===== src/rtl/adder_exerciser.sv =====
// rtl/adder_exerciser.sv - stimulus/response checker for a registered 8-bit adder
// Optional build macro: ADDER_EXERCISER_EXHAUSTIVE_EN (all 65536 A/B pairs, no LFSR)
module adder_exerciser #(
    parameter int         NUM_VECTORS = 256,
    parameter int         LATENCY     = 2,
    parameter logic [7:0] SEED        = 8'h01
) (
    input  logic        clk,
    input  logic        rst_n,
    input  logic        start,
    output logic [7:0]  A,
    output logic [7:0]  B,
    input  logic [7:0]  S,
    input  logic        Cout,
    output logic        busy,
    output logic        done,
    output logic        pass,
    output logic [15:0] err_count,
    output logic [7:0]  fail_a,
    output logic [7:0]  fail_b
);

    localparam logic [1:0] S_IDLE  = 2'd0;
    localparam logic [1:0] S_RUN   = 2'd1;
    localparam logic [1:0] S_DRAIN = 2'd2;
    localparam logic [1:0] S_DONE  = 2'd3;

    // Tail stage index LATENCY lines up with the adder output one edge later.
    localparam int          DEPTH      = LATENCY + 1;
    localparam logic [15:0] DRAIN_LAST = 16'(LATENCY - 1);

`ifdef ADDER_EXERCISER_EXHAUSTIVE_EN
    localparam logic [15:0] LAST_IDX = 16'hFFFF;
`else
    localparam logic [15:0] LAST_IDX = 16'(NUM_VECTORS - 1);
    localparam logic [7:0]  SEED_EFF = (SEED == 8'h00) ? 8'h01 : SEED;
`endif

    logic [1:0]  state;
    logic [15:0] idx;
    logic [15:0] drain_cnt;

    logic [7:0]  nxt_a;
    logic [7:0]  nxt_b;
    logic [7:0]  first_b;
    logic        issue_first;
    logic        issue_next;
    logic        push;
    logic [7:0]  push_a;
    logic [7:0]  push_b;

    logic        pipe_v [DEPTH];
    logic [7:0]  pipe_a [DEPTH];
    logic [7:0]  pipe_b [DEPTH];
    logic [8:0]  pipe_e [DEPTH];
    logic        mismatch;

`ifdef ADDER_EXERCISER_EXHAUSTIVE_EN
    // Vector k is simply the 16-bit index split into A (low) and B (high).
    always_comb begin
        {nxt_b, nxt_a} = idx + 16'd1;
        first_b        = 8'h00;
    end
`else
    logic [7:0] lfsr;
    logic [7:0] lfsr_next;

    // Vector k uses the index for A and the k-th LFSR state for B.
    always_comb begin
        lfsr_next = {lfsr[6:0], lfsr[7] ^ lfsr[5] ^ lfsr[4] ^ lfsr[3]};
        nxt_a     = idx[7:0] + 8'd1;
        nxt_b     = lfsr_next;
        first_b   = SEED_EFF;
    end
`endif

    // Decide whether a fresh vector enters the adder (and the expected pipe) this edge.
    always_comb begin
        issue_first = ((state == S_IDLE) || (state == S_DONE)) && start;
        issue_next  = (state == S_RUN) && (idx != LAST_IDX);
        push        = issue_first || issue_next;
        push_a      = issue_first ? 8'h00 : nxt_a;
        push_b      = issue_first ? first_b : nxt_b;
    end

    // Run sequencing and registered operand drive.
    always_ff @(posedge clk or negedge rst_n) begin
        if (!rst_n) begin
            state     <= S_IDLE;
            idx       <= 16'd0;
            drain_cnt <= 16'd0;
            A         <= 8'h00;
            B         <= 8'h00;
`ifndef ADDER_EXERCISER_EXHAUSTIVE_EN
            lfsr      <= SEED_EFF;
`endif
        end else begin
            case (state)
                S_IDLE, S_DONE: begin
                    if (start) begin
                        state <= S_RUN;
                        idx   <= 16'd0;
                        A     <= push_a;
                        B     <= push_b;
`ifndef ADDER_EXERCISER_EXHAUSTIVE_EN
                        lfsr  <= SEED_EFF;
`endif
                    end
                end
                S_RUN: begin
                    if (idx == LAST_IDX) begin
                        state     <= S_DRAIN;
                        drain_cnt <= 16'd0;
                    end else begin
                        idx  <= idx + 16'd1;
                        A    <= push_a;
                        B    <= push_b;
`ifndef ADDER_EXERCISER_EXHAUSTIVE_EN
                        lfsr <= lfsr_next;
`endif
                    end
                end
                S_DRAIN: begin
                    if (drain_cnt == DRAIN_LAST) begin
                        state <= S_DONE;
                    end else begin
                        drain_cnt <= drain_cnt + 16'd1;
                    end
                end
                default: state <= S_IDLE;
            endcase
        end
    end

    // Expected-result pipe: shifts every cycle, bubbles whenever nothing is issued.
    always_ff @(posedge clk or negedge rst_n) begin
        if (!rst_n) begin
            for (int i = 0; i < DEPTH; i++) begin
                pipe_v[i] <= 1'b0;
                pipe_a[i] <= 8'h00;
                pipe_b[i] <= 8'h00;
                pipe_e[i] <= 9'h000;
            end
        end else begin
            pipe_v[0] <= push;
            pipe_a[0] <= push_a;
            pipe_b[0] <= push_b;
            pipe_e[0] <= {1'b0, push_a} + {1'b0, push_b};
            for (int i = 1; i < DEPTH; i++) begin
                pipe_v[i] <= issue_first ? 1'b0 : pipe_v[i-1];
                pipe_a[i] <= pipe_a[i-1];
                pipe_b[i] <= pipe_b[i-1];
                pipe_e[i] <= pipe_e[i-1];
            end
        end
    end

    assign mismatch = pipe_v[LATENCY] && ({Cout, S} != pipe_e[LATENCY]);

    // Error accounting: saturating count, operands of the first mismatch latched.
    always_ff @(posedge clk or negedge rst_n) begin
        if (!rst_n) begin
            err_count <= 16'h0000;
            fail_a    <= 8'h00;
            fail_b    <= 8'h00;
        end else if (issue_first) begin
            err_count <= 16'h0000;
            fail_a    <= 8'h00;
            fail_b    <= 8'h00;
        end else if (mismatch) begin
            if (err_count != 16'hFFFF) begin
                err_count <= err_count + 16'd1;
            end
            if (err_count == 16'h0000) begin
                fail_a <= pipe_a[LATENCY];
                fail_b <= pipe_b[LATENCY];
            end
        end
    end

    assign busy = (state == S_RUN) || (state == S_DRAIN);
    assign done = (state == S_DONE);
    assign pass = done && (err_count == 16'h0000);

endmodule

===== config.mk =====
export PLATFORM = ihp-sg13g2
export DESIGN_NAME = adder_exerciser
export DESIGN_NICKNAME = d
export VERILOG_FILES = /design/src/rtl/adder_exerciser.sv
export SDC_FILE = /design/constraint.sdc
export NUM_CORES = 1
export LEC_CHECK = 0
export BUFFER_PORTS_ARGS = -buffer_cell sg13g2_buf_2
export CAP_MARGIN = 20
export CORE_MARGIN = 24
export CORE_UTILIZATION = 47
export CTS_CLUSTER_SIZE = 4
export DETAILED_ROUTE_END_ITERATION = 12
export PLACE_DENSITY = 0.79
export SYNTH_ARGS = -nofsm -noshare
export SYNTH_HDL_FRONTEND = slang
export SYNTH_SLANG_ARGS = --single-unit

===== constraint.sdc =====
create_clock -name clk -period 2.46 [get_ports clk]
set_input_delay 0.123 -clock clk [delete_from_list [all_inputs] [get_ports clk]]
set_output_delay 0.123 -clock clk [all_outputs]
set_load 0.02 [all_outputs]

==> impl_metrics.toml, run 1 <==
[routing]
wl_metal2_um = 11630
vias = 4682
totalWireLength_um = 19860
drt_drc_violations_left = 0
ant_nets = 0
metal3_length_um = 7600
routedWlPerCell_um = 25.72
drtIter0Drc = 236
viasPerCell = 6.065
route.metal4.wl_um = 611
firstDrtPassIters = 4

[outcome]
violations = "max-fanout violations"
status = "finished with violations"

[yosys]
ys_ff_latch = 168
ys_types = 31
syn_area_um2 = 12690
yosysWarnings = 1
synth_cells = 637
synth_nets = 649
ys_seq_area_share_pct = 64.86
syn_avg_cell_area_um2 = 19.92

[floorplan]
chipHeight_um = 212.3
die_w_um = 212.3
core_um2 = 26060
n_tap_cell = 0
start_util_pct = 48.69
row_count = 42
pin_count = 63
die_area_um2 = 45080

[critical_path]
path_class = "register to register"
required_ps = 2700
critPathCaptureType = "register"
crit_path_start_kind = "register"
worstPathArrival_ps = 2280
worstPathMaxFanout = 7
crit_path_cell_trace = "and4_1 -> nand4_1 -> nor2_1 -> nor2_1 -> nor2_1 -> buf_1 -> buf_1 -> nand2_1 -> o21ai_1"
crit_slowest_cell = "nand4_1"
critical_path.most_common_cell = "nor2_1"
r2r_slack_ps = 420
max_stage_delay_ps = 330

[timing]
worst_slew_pin_slew_ps = 422.5
max_slew_margin_pct = 83.15
fmax_mhz = 490.4
fin_crit_ps = 2039
finalHoldViolations = 0
fanout_violations = 1
totalNegativeSetupSlack_ps = 0
clock_skew_ps = 25.77
timing.final.crit_share_pct = 82.89
rsz0062_at_grt = "no"
slew_viol_final = 0
worst_slack_ps = 420.8
setup_violations = 0

[power]
power_frac_comb_pct = 17.4
swShare_pct = 21.91
power.internal_mw = 7.850
pwr_density_cell_nw_per_um2 = 677.5
ir_drop_mv = 4.316
p_leak_nw = 814.6
seqPwrFrac_pct = 54.7
clock_power_share_pct = 27.9
p_switching_mw = 2.202

[cells_and_area]
nets = 778
fin_area_um2 = 14840
drive_above_1_share_pct = 14.90
synthToLayoutAreaGrowth_pct = 16.93
antenna_cells = 0
final_util_pct = 56.93

[clock_tree]
h-tree-depth = 5
postCtsSetupBuffers = 0
cts_resized = 0
cts.sinks = 168
ctsHoldBuffers = 0
cts_tree = "done"
clk_path_buf_depth = 3
clk_latency_ps = 390
clockRootBuffer = "buf_8"
numCtsBuffers = 49
cts.clk_slew.worst_paths_ps = 30

[global_route]
antenna_found_initial = 0
overflow = 0
grt.total_usage_pct = 6.055
grt_pass1_vias = 4881
grt_max_degree = 17
grt_pass1_wl_um = 32110

[hold_path]
min_path_type = "primary input to register"

[flow_run]
drv_cap = 0

[placed_design]
io_buffer_count = 62
post-place-ws_ps = 459.3
gp_congestion = 0.5174
hpwl_um = 14410
dpl_cell_area_um2 = 13290
[cell usage in the layout (no fill, tap or decap), types with 20 or more instances in the layout]
cell / netlist / routed
dfrbpq_1: 168 / 168
nor2_1: 75 / 75
buf_2: 4 / 62
nand2_1: 57 / 57
buf_1: 29 / 55
inv_1: 34 / 42
xnor2_1: 35 / 35
a21oi_1: 33 / 33
buf_8: 3 / 33
xor2_1: 28 / 28
o21ai_1: 22 / 22
nand2b_1: 20 / 20
[registers in the layout, indices dropped and copies added (netlist names)]
name	flops
lfsr	8
pipe_b	24
B	8
pipe_e	27
idx	16
pipe_a	24
pipe_v	3
drain_cnt	16
state	2
fail_b	8
A	8
fail_a	8
err_count	16
[cell type report]
type                       instances  area [um2]
sequential                       168        8230
fill                            1293       11220
timing repair buffer             117       961.6
inverter                          34       185.1
multi-input combinational        396        3914
clock inverter                     8       43.55
clock buffer                      49        1504
[power by group through the flow]
stage / registers, mW / logic, mW / clock network (mW)
final: 5.50 / 1.75 / 2.81
after global routing: 5.58 / 1.95 / 2.98
after CTS: 5.51 / 1.77 / 2.84
after detailed placement: 5.53 / 1.76 / 0
after global placement: 5.50 / 1.70 / 0
after floorplan: 5.54 / 1.15 / 0
[logic make-up (layout without fill, tap and decap cells)]
group                     after synthesis  count (layout)  share of synthesized area [%]
xor gates and xnor gates               63              63                          7.206
DFF                                   168             168                          64.86
buffers and inverters                  73             208                          4.304
AOI/OAI and AO/OA                      81              81                          6.402
muxes                                   2               2                         0.2860
and+or+nand+nor                       250             250                          16.94
[worst paths after layout]
check,from,end,cells after the start
max,idx[2],A[2],9
min,start,state[1],3
max reg2reg,idx[2],A[2],9
min reg2reg,pipe_a[9],pipe_a[1],0
max in group asynchronous,rst_n,drain_cnt[13],4
min in group asynchronous,rst_n,pipe_b[7],2
[synthesized netlist by cell type]
cell type  count  area share, %
buf_4          3           0.34
and2_1        18            1.3
nor2b_1        6           0.43
xnor2_1       35            4.0
dfrbpq_1     168             65
nor2_1        75            4.3
inv_1         34            1.5
buf_1         29            1.7
and4_1         4           0.46
buf_8          3           0.56
or3_1          1           0.10
nand4_1       16            1.4
nor3_2         1           0.13
and3_1         4           0.40
a221oi_1       2           0.23
nand3_1       16            1.1
xor2_1        28            3.2
mux2_1         2           0.29
nand2b_1      20            1.4
nor4_1        10           0.86
o21ai_1       22            1.6
nand2_1       57            3.3
a22oi_1       11           0.94
nand3b_1       3           0.30
buf_2          4           0.29
nor2_2         2           0.17
nor3_1        11           0.79
or2_1          5           0.36
nor4_2         1           0.17
a21oi_1       33            2.4
a21o_1        13            1.3
[metrics by stage]
step                      cells  power [mW]  hold slack (ps)
after detailed placement    715       7.292            184.2
after CTS                   772       10.12            12.48
after floorplan             637       6.684            183.6
final                       772       10.05            29.87
after global placement      715       7.203            183.7
after global routing        772       10.51            16.10
[worst max-delay path, delay by kind of cell (launching register included)]
kind	cells	cell delay (ps)
AO/OA/AOI/OAI	1	40
flip-flops	1	260
buffers and inverters	2	340
AND/OR/NAND/NOR	6	1290
[metal layers]
layer | share of wire (%) | vias up | track usage [%]
Metal2 | 59 | 2088 | 16.58
Metal1 | - | 2496 | -
Metal5 | 0.060 | - | 0
Metal4 | 3.1 | 4 | 0.1749
Metal3 | 38 | 94 | 8.389
Power figures use the tool's default switching activity.
==> run 2: changes to the inputs <==
- ABC_AREA: not set -> 1
- clock period: 2.46 -> 1.9 ns (I/O delays scaled with it)
==> impl_metrics.toml, run 2 <==
[critical_path]
critPathCapture = "err_count[14]"
critPathCaptureType = "register"
timing.rr.start = "err_count[0]"
worstPathMaxFanout = 5
max_stage_delay_ps = 220
r2r_end = "err_count[14]"
r2r_cells = 13
crit_path_start_kind = "register"
required_ps = 2140
r2r_slack_ps = 170
crit_path_cell_trace = "nand2_1 -> inv_1 -> nand2_1 -> nor3_2 -> nand2_1 -> nor3_2 -> and2_1 -> nand2_1 -> nor3_2 -> and2_1 -> nand4_1 -> nand2_1 -> a21oi_1"
critical_path.most_common_cell = "nand2_1"
crit_slowest_cell = "dfrbpq_1"
path_class = "register to register"
worstPathArrival_ps = 1970
startpoint = "err_count[0]"

[timing]
fin_crit_ps = 1729
finalHoldViolations = 0
fmax_mhz = 578.4
clock_skew_ps = 17.29
worst_slew_pin_slew_ps = 385.5
hold_ws_ps = 133.5
setup_violations = 0
fanout_violations = 1
max_slew_margin_pct = 84.63
slew_viol_final = 0
timing.final.crit_share_pct = 91.00

[placed_design]
io_buffer_count = 62
placed_cells = 750
hpwl_um = 13650
gp_congestion = 0.4991

[power]
clock_power_share_pct = 33.0
p_leak_nw = 740.7
p_switching_mw = 2.199
power.internal_mw = 8.702
power_frac_comb_pct = 13.4
seqPwrFrac_pct = 53.6
total_power_mw = 10.90
ir_drop_mv = 7.772
swShare_pct = 20.17
pwr_density_cell_nw_per_um2 = 740.3

[yosys]
yosysWarnings = 1
synth_area_leaders = "dfrbpq_1 (68%), nand2_1 (5.7%), inv_1 (5.1%)"
syn_area_um2 = 12170
synth_ff_type = "dfrbpq_1"
synth.most_common_cell = "dfrbpq_1"
synth.cells.most_frequent = "dfrbpq_1 (168), inv_1 (114), nand2_1 (95)"
synth_nets = 660
ys_ff_latch = 168
synth_top_area_share_pct = 67.60
ys_types = 26
synth_cells = 648
syn_avg_cell_area_um2 = 18.79
yosysTopAreaCell = "dfrbpq_1"
ys_seq_area_share_pct = 67.60

[cells_and_area]
finalNonFillerCells = 824
antenna_cells = 0
drive_above_1_share_pct = 16.75
nFillCells = 1237
synthToLayoutAreaGrowth_pct = 20.95
largest_reg_flops = 27
regMostFlops = "pipe_e"
largestRegisters = "pipe_e (27), pipe_a (24), pipe_b (24)"
layout_common_cells = "dfrbpq_1 (166), inv_1 (122), nand2_1 (94)"
layout_commonest_cell = "dfrbpq_1"
nets = 830

[outcome]
violations = "max-fanout violations"
status = "finished with violations"

[global_route]
antenna_found_initial = 0
grt_max_degree = 17
grt_pass1_vias = 4787
overflow = 0
grt.total_usage_pct = 5.784
grt_pass1_wl_um = 30500

[clock_tree]
numCtsBuffers = 49
clk_latency_ps = 370
h-tree-depth = 5
cts.clk_slew.worst_paths_ps = 30
clk_path_buf_depth = 3
cts.sinks = 168
clockRootBuffer = "buf_8"
cts_tree = "done"

[routing]
drtIter0Drc = 255
routedWlPerCell_um = 22.63
vias = 4684
totalWireLength_um = 18650
viasPerCell = 5.684
drt_drc_violations_left = 0
firstDrtPassIters = 4
ant_nets = 0

[floorplan]
die_area_um2 = 43660
n_tap_cell = 0
core_um2 = 24920
row_count = 41
start_util_pct = 48.85
chipHeight_um = 208.9
die_w_um = 208.9
pin_count = 63

[flow_run]
drv_cap = 0

[hold_path]
min_path_type = "primary input to async pin"
## run 2: changes by cell type in the layout (fill, tap and decap cells not counted), sizes merged, moves of 13 or more
cell	before	now
inv	42	123
nand2	57	101
o21ai	22	60
nor2	77	50
xnor2	35	12
xor2	28	9
buf	166	181
a21o	13	0
nand2b	20	7
## run 2: stage by stage
stage | setup TNS, ps | setup WS (ps) | utilization [%] | area, um2
global placement | 0 | 228.6 | 52.26 | 13020
floorplan | 0 | 343.4 | - | 12170
detailed placement | 0 | 153.3 | 52.26 | 13020
finish | 0 | 171.0 | 59.09 | 14730
global route | -50.09 | -21.21 | 59.09 | 14730
CTS | 0 | 149.5 | 58.54 | 14590
## run 2: cell type report
type / instances / area [um2] / share of cell area (%)
Inverter: 115 / 631.4 / 4.288
Sequential cell: 168 / 8234 / 55.91
Timing Repair Buffer: 133 / 1114 / 7.565
Clock buffer: 49 / 1504 / 10.21
Multi-Input combinational cell: 351 / 3199 / 21.72
Clock inverter: 8 / 43.55 / 0.2957
## run 2: worst min-delay path by stage
| stage | endpoint | start | depth (start not counted) |
|---|---|---|---|
| floorplan | err_count[8] | start | 1 |
| global placement | pipe_e[13] | pipe_e[22] | 0 |
| detailed placement | pipe_a[0] | pipe_a[8] | 0 |
| CTS | A[5] | rst_n | 2 |
| global route | A[5] | rst_n | 2 |
| finish | A[5] | rst_n | 2 |
## run 2: cells by family (layout without fill, tap and decap cells)
family,after synthesis,in the layout,share of synthesized area (%)
buffers and inverters,129,305,6.274
XOR/XNOR,21,21,2.504
AO/OA/AOI/OAI,93,93,7.392
flip-flops,168,168,67.60
AND/OR/NAND/NOR,237,237,16.23
## run 2: power by group through the flow
stage	clock (mW)	combinational, mW	sequential [mW]
finish	3.60	1.46	5.84
global route	3.80	1.65	5.89
CTS	3.66	1.47	5.84
detailed placement	0	1.46	5.88
global placement	0	1.43	5.87
floorplan	0	0.835	5.92
## run 2: metal layers
| layer | global-route usage, % | part of all wire (%) | wire (um) | vias to the layer above |
|---|---|---|---|---|
| Metal5 | 0 | 0 | 0 | - |
| Metal4 | 0 | 2.4 | 451 | 0 |
| Metal3 | 9.009 | 42 | 7765 | 71 |
| Metal2 | 14.73 | 56 | 10430 | 2062 |
| Metal1 | - | - | - | 2551 |
## run 2: timing repair
item,CTS,global route
endpoints found under the hold margin,2,0
resized for setup,0,5
hold buffers,1,0
setup buffers,0,16
setup endpoints to repair,0,8
## run 2: worst max-delay path: cells and delay by family, from the launching register on
family / cells / cell delay, ps
and+or+nand+nor: 11 / 1290
AOI/OAI and AO/OA: 1 / 30
buffers and inverters: 1 / 70
DFF: 1 / 220
==> run 3: changes to the inputs <==
- ABC_AREA: 1 -> 0
==> impl_metrics.toml, run 3 (synthesis gave the netlist of run 1 again) <==
[placed_design]
dpl_cell_area_um2 = 13370
hpwl_um = 15060
gp_congestion = 0.5107
io_buffer_count = 62

[clock_tree]
cts_tree = "done"
h-tree-depth = 5
clk_path_buf_depth = 3
numCtsBuffers = 49
clk_latency_ps = 380
cts.sinks = 168
clockRootBuffer = "buf_8"
cts.clk_slew.worst_paths_ps = 30

[cells_and_area]
nFillCells = 1270
largest_reg_flops = 27
regMostFlops = "pipe_e"
drive_above_1_share_pct = 15.07
layout_commonest_cell = "dfrbpq_1"
fin_area_um2 = 15090
antenna_cells = 0
nets = 809
layout_common_cells = "dfrbpq_1 (167), buf_1 (82), nor2_1 (74)"
synthToLayoutAreaGrowth_pct = 18.92
largestRegisters = "pipe_e (27), pipe_a (24), pipe_b (24)"

[timing]
fanout_violations = 1
slew_viol_final = 0
setup_violations = 0
max_slew_margin_pct = 83.78
totalNegativeSetupSlack_ps = 0
fin_crit_ps = 1805
fmax_mhz = 554.0
finalHoldViolations = 0
timing.final.crit_share_pct = 95.00
rsz0062_at_grt = "yes"
worst_slew_pin_slew_ps = 406.6
hold_ws_ps = 107.2
clock_skew_ps = 24.37

[critical_path]
r2r_cells = 9
worstPathMaxFanout = 4
max_stage_delay_ps = 210
timing.rr.start = "lfsr[4]"
critPathCaptureType = "register"
required_ps = 2160
worstPathArrival_ps = 2060
crit_buf_inv = 1
path_class = "register to register"
crit_path_start_kind = "register"
crit_family = "compound AO/OA/AOI/OAI gates"
crit_slowest_cell = "a221oi_1"
r2r_end = "pipe_e[25]"
crit_path_cell_trace = "xor2_1 -> xor2_1 -> a221oi_1 -> a22oi_1 -> nand3b_1 -> and2_1 -> a221oi_1 -> buf_2 -> mux2_1"
path_depth = 9
r2r_slack_ps = 90

[power]
seqPwrFrac_pct = 53.7
p_switching_mw = 2.943
p_leak_nw = 804.1
power.internal_mw = 10.23
clock_power_share_pct = 27.5
swShare_pct = 22.34
pwr_density_cell_nw_per_um2 = 873.0
power_frac_comb_pct = 18.7
total_power_mw = 13.17
ir_drop_mv = 18.41

[floorplan]
core_um2 = 26060
die_area_um2 = 45080
die_w_um = 212.3
start_util_pct = 48.69
chipHeight_um = 212.3
row_count = 42
n_tap_cell = 0
pin_count = 63

[routing]
drtIter0Drc = 288
totalWireLength_um = 20970
firstDrtPassIters = 5
vias = 4932
ant_nets = 0
viasPerCell = 6.142
routedWlPerCell_um = 26.12
drt_drc_violations_left = 0

[outcome]
status = "finished with violations"
violations = "max-fanout violations"

[global_route]
grt_pass1_wl_um = 33110
grt_max_degree = 17
antenna_found_initial = 0
overflow = 0
grt_pass1_vias = 4990
grt.total_usage_pct = 6.252

[hold_path]
min_path_type = "primary input to async pin"

[flow_run]
drv_cap = 0
run 3: cell types whose count changed in the layout (fill, tap and decap cells not counted), sizes merged, moves of 19 or more:
cell and change:
inv -81, nand2 -44, nor2 +27, o21ai -38, xnor2 +23, xor2 +19
run 3: metrics by stage:
step                worst slack (ps)  cells  utilization, %
global placement               210.9    725           51.29
detailed placement             88.33    725           51.29
global route                  -55.07    803           57.90
finish                         94.91    803           57.90
floorplan                      141.5    637               -
CTS                            78.60    783           57.29
run 3: metal layers:
layer,global-route usage [%],vias to the layer above,wire length (um)
Metal1,-,2559,-
Metal4,0.2721,4,606
Metal5,0,-,4
Metal3,8.458,115,7756
Metal2,17.29,2254,12610
run 3: layout make-up:
cell class | instances | area [um2] | area share, %
clock buffer | 49 | 1504 | 9.968
timing repair buffer | 148 | 1201 | 7.960
clock inverter | 8 | 43.55 | 0.2886
multi-input combinational | 396 | 3925 | 26.01
sequential | 168 | 8232 | 54.55
inverter | 34 | 185.1 | 1.226
run 3: how the worst max path moves through the flow:
stage / from / end / slack (ps)
2_1_floorplan: state[0] / pipe_e[25] / 140
3_3_place_gp: state[0] / pipe_e[25] / 210
3_5_place_dp: state[0] / pipe_e[25] / 90
4_1_cts: lfsr[4] / pipe_e[25] / 80
5_1_grt: lfsr[5] / pipe_e[25] / -60
6_report: lfsr[4] / pipe_e[25] / 90
run 3: worst reg2reg max path: stages, from the launching register on:
cell,delay (ps)
dfrbpq_1,200
xor2_1,190
xor2_1,200
a221oi_1,210
a22oi_1,170
nand3b_1,210
and2_1,120
a221oi_1,130
buf_2,120
mux2_1,150
run 3: power groups by stage:
stage	Sequential, mW	Clock (mW)	Combinational (mW)
2_1_floorplan	7.17	0	1.48
3_3_place_gp	7.07	0	2.27
3_5_place_dp	7.11	0	2.37
4_1_cts	7.09	3.67	2.40
5_1_grt	7.18	3.85	2.72
6_report	7.08	3.62	2.47
run 3: repair_timing:
action / 4_1_cts / 5_1_grt
resized for setup: 0 / 3
setup buffers: 0 / 20
hold buffers: 1 / 0
endpoints found under the hold margin: 1 / 0
setup endpoints to repair: 0 / 8
